[src/rtl/hazard_scoreboard_if.sv]
// D-stage hazard bundle: decode-side operand/destination info in, stall/forward/MDU status out.
// The master side belongs to the decode stage and the slave side to hazard_scoreboard.
interface hazard_scoreboard_if #(
   parameter int TNEW_W = 4
);
   logic [4:0]        i_D_Rs;
   logic [4:0]        i_D_Rt;
   logic [TNEW_W-1:0] i_D_TuseRs;
   logic [TNEW_W-1:0] i_D_TuseRt;
   logic [4:0]        i_D_WAddr;
   logic [TNEW_W-1:0] i_D_Tnew;
   logic [1:0]        i_D_MDU_Op;
   logic              i_Flush;
   logic              o_Stall;
   logic [2:0]        o_FwdRs;
   logic [2:0]        o_FwdRt;
   logic              o_MDU_Busy;

   modport master (
      output i_D_Rs, i_D_Rt, i_D_TuseRs, i_D_TuseRt, i_D_WAddr, i_D_Tnew, i_D_MDU_Op, i_Flush,
      input  o_Stall, o_FwdRs, o_FwdRt, o_MDU_Busy
   );

   modport slave (
      input  i_D_Rs, i_D_Rt, i_D_TuseRs, i_D_TuseRt, i_D_WAddr, i_D_Tnew, i_D_MDU_Op, i_Flush,
      output o_Stall, o_FwdRs, o_FwdRt, o_MDU_Busy
   );
endinterface

[src/rtl/hazard_scoreboard.sv]
// Scoreboard of in-flight destinations/Tnew after D plus an MDU busy counter, giving stall and forward selects.
// Define HAZARD_SCOREBOARD_FWD_EN for forwarding; otherwise the pipeline is fully interlocked.
module hazard_scoreboard #(
   parameter int DEPTH    = 3,
   parameter int TNEW_W   = 4,
   parameter int MULT_CYC = 5,
   parameter int DIV_CYC  = 10
) (
   input logic                clk,
   input logic                reset_n,
   hazard_scoreboard_if.slave dec
);

   localparam int MAX_CYC = (MULT_CYC > DIV_CYC) ? MULT_CYC : DIV_CYC;
   localparam int CNT_W   = $clog2(MAX_CYC + 1);
   localparam logic [TNEW_W-1:0] TNEW_ONE = TNEW_W'(1);
   localparam logic [CNT_W-1:0]  CNT_ONE  = CNT_W'(1);

   logic [4:0]        ent_waddr [1:DEPTH];
   logic [TNEW_W-1:0] ent_tnew  [1:DEPTH];
   logic [1:0]        ent_mdu   [1:DEPTH];
   logic [CNT_W-1:0]  cnt;

   logic       data_stall;
   logic       mdu_stall;
   logic       stall;
   logic       rs_hit;
   logic       rt_hit;
   logic [2:0] fwd_rs;
   logic [2:0] fwd_rt;

   // Scoreboard shift register; flush bubbles everything, a stall bubbles only the E entry.
   always_ff @(posedge clk or negedge reset_n) begin
      if (!reset_n) begin
         for (int k = 1; k <= DEPTH; k++) begin
            ent_waddr[k] <= '0;
            ent_tnew[k]  <= '0;
            ent_mdu[k]   <= '0;
         end
      end else if (dec.i_Flush) begin
         for (int k = 1; k <= DEPTH; k++) begin
            ent_waddr[k] <= '0;
            ent_tnew[k]  <= '0;
            ent_mdu[k]   <= '0;
         end
      end else begin
         if (stall) begin
            ent_waddr[1] <= '0;
            ent_tnew[1]  <= '0;
            ent_mdu[1]   <= '0;
         end else begin
            ent_waddr[1] <= dec.i_D_WAddr;
            ent_tnew[1]  <= dec.i_D_Tnew;
            ent_mdu[1]   <= dec.i_D_MDU_Op;
         end
         for (int k = 2; k <= DEPTH; k++) begin
            ent_waddr[k] <= ent_waddr[k-1];
            ent_tnew[k]  <= (ent_tnew[k-1] != '0) ? ent_tnew[k-1] - TNEW_ONE : '0;
            ent_mdu[k]   <= ent_mdu[k-1];
         end
      end
   end

   // MDU busy counter starts when a mult/div leaves E; a flush kills that start but not a running count.
   always_ff @(posedge clk or negedge reset_n) begin
      if (!reset_n) begin
         cnt <= '0;
      end else if (!dec.i_Flush && ent_mdu[1] == 2'd2) begin
         cnt <= CNT_W'(MULT_CYC);
      end else if (!dec.i_Flush && ent_mdu[1] == 2'd3) begin
         cnt <= CNT_W'(DIV_CYC);
      end else if (cnt != '0) begin
         cnt <= cnt - CNT_ONE;
      end
   end

   // Scan oldest to youngest so the youngest matching producer ends up as the forward source.
   always_comb begin
      data_stall = 1'b0;
      fwd_rs     = 3'd0;
      fwd_rt     = 3'd0;
      rs_hit     = 1'b0;
      rt_hit     = 1'b0;
      for (int k = DEPTH; k >= 1; k--) begin
         rs_hit = (dec.i_D_Rs == ent_waddr[k]) && (ent_waddr[k] != 5'd0);
         rt_hit = (dec.i_D_Rt == ent_waddr[k]) && (ent_waddr[k] != 5'd0);
`ifdef HAZARD_SCOREBOARD_FWD_EN
         if (rs_hit) fwd_rs = 3'(k);
         if (rt_hit) fwd_rt = 3'(k);
         if (rs_hit && (dec.i_D_TuseRs < ent_tnew[k])) data_stall = 1'b1;
         if (rt_hit && (dec.i_D_TuseRt < ent_tnew[k])) data_stall = 1'b1;
`else
         if (rs_hit && (dec.i_D_TuseRs != '1) && ((ent_tnew[k] != '0) || (k < DEPTH)))
            data_stall = 1'b1;
         if (rt_hit && (dec.i_D_TuseRt != '1) && ((ent_tnew[k] != '0) || (k < DEPTH)))
            data_stall = 1'b1;
`endif
      end
      mdu_stall = (dec.i_D_MDU_Op != 2'd0) && ((cnt != '0) || ent_mdu[1][1]);
      stall     = data_stall || mdu_stall;
   end

   assign dec.o_Stall    = stall;
   assign dec.o_FwdRs    = fwd_rs;
   assign dec.o_FwdRt    = fwd_rt;
   assign dec.o_MDU_Busy = (cnt != '0);

endmodule
[src/flat_wrapper.sv]
// flat-port wrapper written by rule: the top's interface ports become plain ports
module hazard_scoreboard_flat 
#(
   parameter int DEPTH    = 3,
   parameter int TNEW_W   = 4,
   parameter int MULT_CYC = 5,
   parameter int DIV_CYC  = 10
)
  (clk, reset_n, dec_i_D_Rs, dec_i_D_Rt, dec_i_D_TuseRs, dec_i_D_TuseRt, dec_i_D_WAddr, dec_i_D_Tnew, dec_i_D_MDU_Op, dec_i_Flush, dec_o_Stall, dec_o_FwdRs, dec_o_FwdRt, dec_o_MDU_Busy);
  hazard_scoreboard_if #(.TNEW_W(TNEW_W)) dec_i ();
  input logic clk;
  input logic reset_n;
  input wire logic [$bits(dec_i.i_D_Rs)-1:0] dec_i_D_Rs;
  input wire logic [$bits(dec_i.i_D_Rt)-1:0] dec_i_D_Rt;
  input wire logic [$bits(dec_i.i_D_TuseRs)-1:0] dec_i_D_TuseRs;
  input wire logic [$bits(dec_i.i_D_TuseRt)-1:0] dec_i_D_TuseRt;
  input wire logic [$bits(dec_i.i_D_WAddr)-1:0] dec_i_D_WAddr;
  input wire logic [$bits(dec_i.i_D_Tnew)-1:0] dec_i_D_Tnew;
  input wire logic [$bits(dec_i.i_D_MDU_Op)-1:0] dec_i_D_MDU_Op;
  input wire logic [$bits(dec_i.i_Flush)-1:0] dec_i_Flush;
  output wire logic [$bits(dec_i.o_Stall)-1:0] dec_o_Stall;
  output wire logic [$bits(dec_i.o_FwdRs)-1:0] dec_o_FwdRs;
  output wire logic [$bits(dec_i.o_FwdRt)-1:0] dec_o_FwdRt;
  output wire logic [$bits(dec_i.o_MDU_Busy)-1:0] dec_o_MDU_Busy;
  assign dec_i.i_D_Rs = dec_i_D_Rs;
  assign dec_i.i_D_Rt = dec_i_D_Rt;
  assign dec_i.i_D_TuseRs = dec_i_D_TuseRs;
  assign dec_i.i_D_TuseRt = dec_i_D_TuseRt;
  assign dec_i.i_D_WAddr = dec_i_D_WAddr;
  assign dec_i.i_D_Tnew = dec_i_D_Tnew;
  assign dec_i.i_D_MDU_Op = dec_i_D_MDU_Op;
  assign dec_i.i_Flush = dec_i_Flush;
  assign dec_o_Stall = dec_i.o_Stall;
  assign dec_o_FwdRs = dec_i.o_FwdRs;
  assign dec_o_FwdRt = dec_i.o_FwdRt;
  assign dec_o_MDU_Busy = dec_i.o_MDU_Busy;
  hazard_scoreboard #(.DEPTH(DEPTH), .TNEW_W(TNEW_W), .MULT_CYC(MULT_CYC), .DIV_CYC(DIV_CYC)) u_core (.clk(clk), .reset_n(reset_n), .dec(dec_i));
endmodule
[config.mk]
export PLATFORM = ihp-sg13g2
export DESIGN_NAME = hazard_scoreboard_flat
export DESIGN_NICKNAME = d
export VERILOG_FILES = /design/src/rtl/hazard_scoreboard_if.sv /design/src/rtl/hazard_scoreboard.sv /design/src/flat_wrapper.sv
export SDC_FILE = /design/constraint.sdc
export NUM_CORES = 1
export LEC_CHECK = 0
export BUFFER_PORTS_ARGS = -buffer_cell sg13g2_buf_2
export CORE_ASPECT_RATIO = 1.4
export CORE_MARGIN = 20
export CORE_UTILIZATION = 54
export DETAILED_ROUTE_END_ITERATION = 16
export PLACE_DENSITY = 0.8
export SLEW_MARGIN = 20
export SYNTH_ARGS = -nofsm -noshare
export SYNTH_HDL_FRONTEND = slang
export SYNTH_SLANG_ARGS = --single-unit
[constraint.sdc]
create_clock -name clk -period 1.5 [get_ports clk]
set_input_delay 0.15 -clock clk [delete_from_list [all_inputs] [get_ports clk]]
set_output_delay 0.15 -clock clk [all_outputs]
set_load 0.005 [all_outputs]
==> summary.txt <==
Run status
  – Status: complete, no violations

CTS
  – Clk root buf: buf_4
  – Clock Latency Late Sink: approximately 0.22 ns
  – Reg clk slew, reported paths: around 0.040 ns
  – Number of buffers created by CTS: 9
  – Clock Path Buffers: 2
  – Clock Sinks: 33
  – H-tree lvl count: 3
  – # hold bufs at CTS: 0
  – CTS tree: done

Routing
  – Metal3 WL: 2290 µm
  – Initial DRT Pass Iterations: 4
  – Metal2 WL: between 3000 and 4000 µm
  – Wire per inst: roughly 26 µm
  – DR top layer: Metal4
  – Routed length on Metal4: around 190 µm
  – Vias per std cell: roughly 6.0
  – DRT antenna net count: 0
  – Routed vias: ~1400
  – Drt first-iter violations: ~130
  – Total Wirelength: between 6000 and 7000 µm
  – Post-route DRC: 0

Floorplan
  – Die Area: approximately 14000 µm²
  – IO Count: 40
  – CORE AREA: 5550 µm²
  – Site Rows: 23
  – # Taps: 0
  – Die Span Y: 130 µm
  – Die W: about 100 µm
  – Initial Util: between 50% and 60%

Yosys
  – FF+latch count, synth: 33
  – Sequential share of the synthesized area: between 50 and 60%
  – Synthesized instance count: 174
  – Syn_area_per_cell: around 18 µm²
  – Post-synth cell types: 25
  – Yosys warns: 1
  – Cell Area, Synth: 3120 µm²

STA
  – Hold Vio Cnt, Final: 0
  – Max-slew violations: 0
  – FMAX: 0.689 GHz
  – Setup Skew: 0.00263 ns
  – Rel. slew slack: slightly above 90%
  – Max-fanout violation count: 0
  – Worst slew pin tran: about 0.23 ns
  – Period minus WS final: between 1 and 1.5 ns
  – Tcrit/Tclk final: a little over nine tenths
  – Setup slack after layout: 0.0480 ns
  – Setup violators final: 0

Power
  – Psw: around 0.46 mW
  – Power share of the clock group: 19.4%
  – Lkg Pwr: around 130 nW
  – Peak supply drop: ~0.0069 V
  – Cell-internal power: 1.77 mW
  – Comb pwr share: between 10% and 20%
  – Power Dens Cells: ~600 nW/µm²
  – Sw frac: 20.7%
  – Sequential power share: approximately 64%
  – Total power draw: between 2 and 2.5 mW

Critical path
  – Crit path DAT: around 1.3 ns
  – Setup Crit Path Kind: register to output port
  – Crit-path cells: buf_1 > xor2_1 > nor4_1 > nand4_1 > nand4_1 > or3_2 > buf_2
  – Critical path launch point type: register
  – Most used cell, CP: nand4_1
  – Max FO, Critical Path: 4
  – Max incr delay on CP: between 0.2 and 0.25 ns
  – WP buf/inv: 2
  – CP required: between 1 and 1.5 ns
  – Reg2reg setup slack: 0.09 ns
  – Worst R2R Start: u_core.ent_waddr[14]
  – Worst R2R Path Depth: 8
  – Crit end category: output port
  – CP delay by family, top: simple AND/OR/NAND/NOR gates
  – Slowest CP cell: dfrbpq_2
  – R2R Path End: u_core.ent_waddr[13]

Placement
  – Post-DP HPWL: approximately 5000 µm
  – Dpl ws: between 0.07 and 0.08 ns
  – Port Buffers: 33
  – Gpl congestion: about 0.55

Min path
  – Hold crit path type: primary input to register
  – Worst Hold Endpoint: u_core.ent_tnew[11]
  – Hold path cells: 3
  – Min-delay src: dec_i_D_Tnew[3]

Layout
  – Area grow syn2layout: 19.4%
  – Share of cells above drive strength 1: ~23%
  – Nets: approximately 270
  – Most frequent cells in the layout: buf_2 (34), dfrbpq_1 (26), xor2_1 (24)
  – Most common cell after layout, fill and taps aside: buf_2
  – Number of diodes: 0

GRT
  – Initial antenna violation count: 0
  – Largest net degree at the start of global routing: 9
  – Vias in the first global route: between 1000 and 1500
  – Global Route Usage Sum: under 10%
  – Grt ovf: 0
  – First-pass GRT wire length: approximately 9400 µm

Run
  – Max-Cap Viols: 0
worst max path at each step:
stage	start	end	slack, ns	cells past startpoint
after floorplan	u_core.ent_waddr[2]	u_core.ent_mdu[4]	0.46	6
after global placement	dec_i_D_Rt[2]	u_core.ent_tnew[8]	0.18	7
after detailed placement	u_core.ent_waddr[7]	u_core.ent_waddr[13]	0.07	6
after CTS	u_core.ent_waddr[7]	dec_o_Stall	0.04	6
after global routing	u_core.ent_waddr[3]	dec_o_Stall	-0.03	7
final	u_core.ent_waddr[14]	dec_o_Stall	0.05	7
layout make-up:
class | count | area [µm²]
Clock buffer | 9 | 131
Timing Repair Buffer | 55 | 461
Clock inverter | 7 | 38.1
Fill cell | 271 | 1830
Sequential cell | 33 | 1630
Inverter | 3 | 16.3
Multi-Input combinational cell | 125 | 1400
Tie cell | 6 | 43.5
tightest hold or removal path: cells and delay by family:
kind          cells  cell delay, ns
simple gates      2            0.06
buf+inv           1            0.06
cell usage after synthesis:
library cell | instances | area [µm²]
dfrbpq_1 | 33 | 1620
xor2_1 | 24 | 348
nor4_1 | 19 | 207
nand2b_1 | 15 | 136
nor2b_1 | 11 | 99.8
buf_1 | 10 | 72.6
nor3_1 | 9 | 81.6
nand4_1 | 7 | 76.2
xnor2_1 | 7 | 102
nor2_1 | 6 | 43.5
o21ai_1 | 6 | 54.4
nand2_1 | 5 | 36.3
a21oi_1 | 4 | 36.3
inv_1 | 3 | 16.3
nand3_1 | 3 | 27.2
nand3b_1 | 2 | 25.4
nor4_2 | 2 | 43.5
a221oi_1 | 1 | 14.5
and2_1 | 1 | 9.07
buf_2 | 1 | 9.07
buf_4 | 1 | 14.5
mux2_1 | 1 | 18.1
or2_1 | 1 | 9.07
or3_2 | 1 | 14.5
tielo | 1 | 7.26
per-layer routing:
layer / vias up / GRT usage (%)
Metal1: 744 / -
Metal2: 641 / 19.0
Metal3: 39 / 8.41
Metal4: 0 / 0
Metal5: - / 0
kinds of logic after synthesis:
family,synth area share [%]
simple gates,25.9
buf+inv,3.61
flops,51.8
compound gates,3.37
xor+xnor,14.4
other cells,0.233
mux,0.582
power groups by stage:
stage	Combinational [mW]	Clock, mW	Sequential [mW]
floorplan	0.245	0	1.41
global placement	0.331	0	1.42
detailed placement	0.359	0	1.43
CTS	0.362	0.442	1.42
global route	0.421	0.479	1.43
finish	0.379	0.433	1.42
stage by stage:
step	hold slack, ns	std cells	utilization, %	cell area (µm²)	setup TNS (ns)
5_1_grt	0.0673	238	67.1	3720	-0.0310
4_1_cts	0.0775	230	65.4	3630	0
3_5_place_dp	0.298	212	62.1	3450	0
3_3_place_gp	0.277	212	62.1	3450	0
6_report	0.0885	238	67.1	3720	0
2_1_floorplan	0.240	179	-	3160	0
repair_timing:
item	4_1_cts	5_1_grt
setup buffers	2	8
resized for setup	0	9
cloned	0	0
pin swaps	2	5
endpoints found under the setup margin	1	9
flip-flops by register name, summed over array words and instances (netlist names):
register          cells
u_core.ent_waddr     15
u_core.ent_tnew      12
u_core.ent_mdu        2
u_core.cnt            4
(Power assumes the default switching activity.)
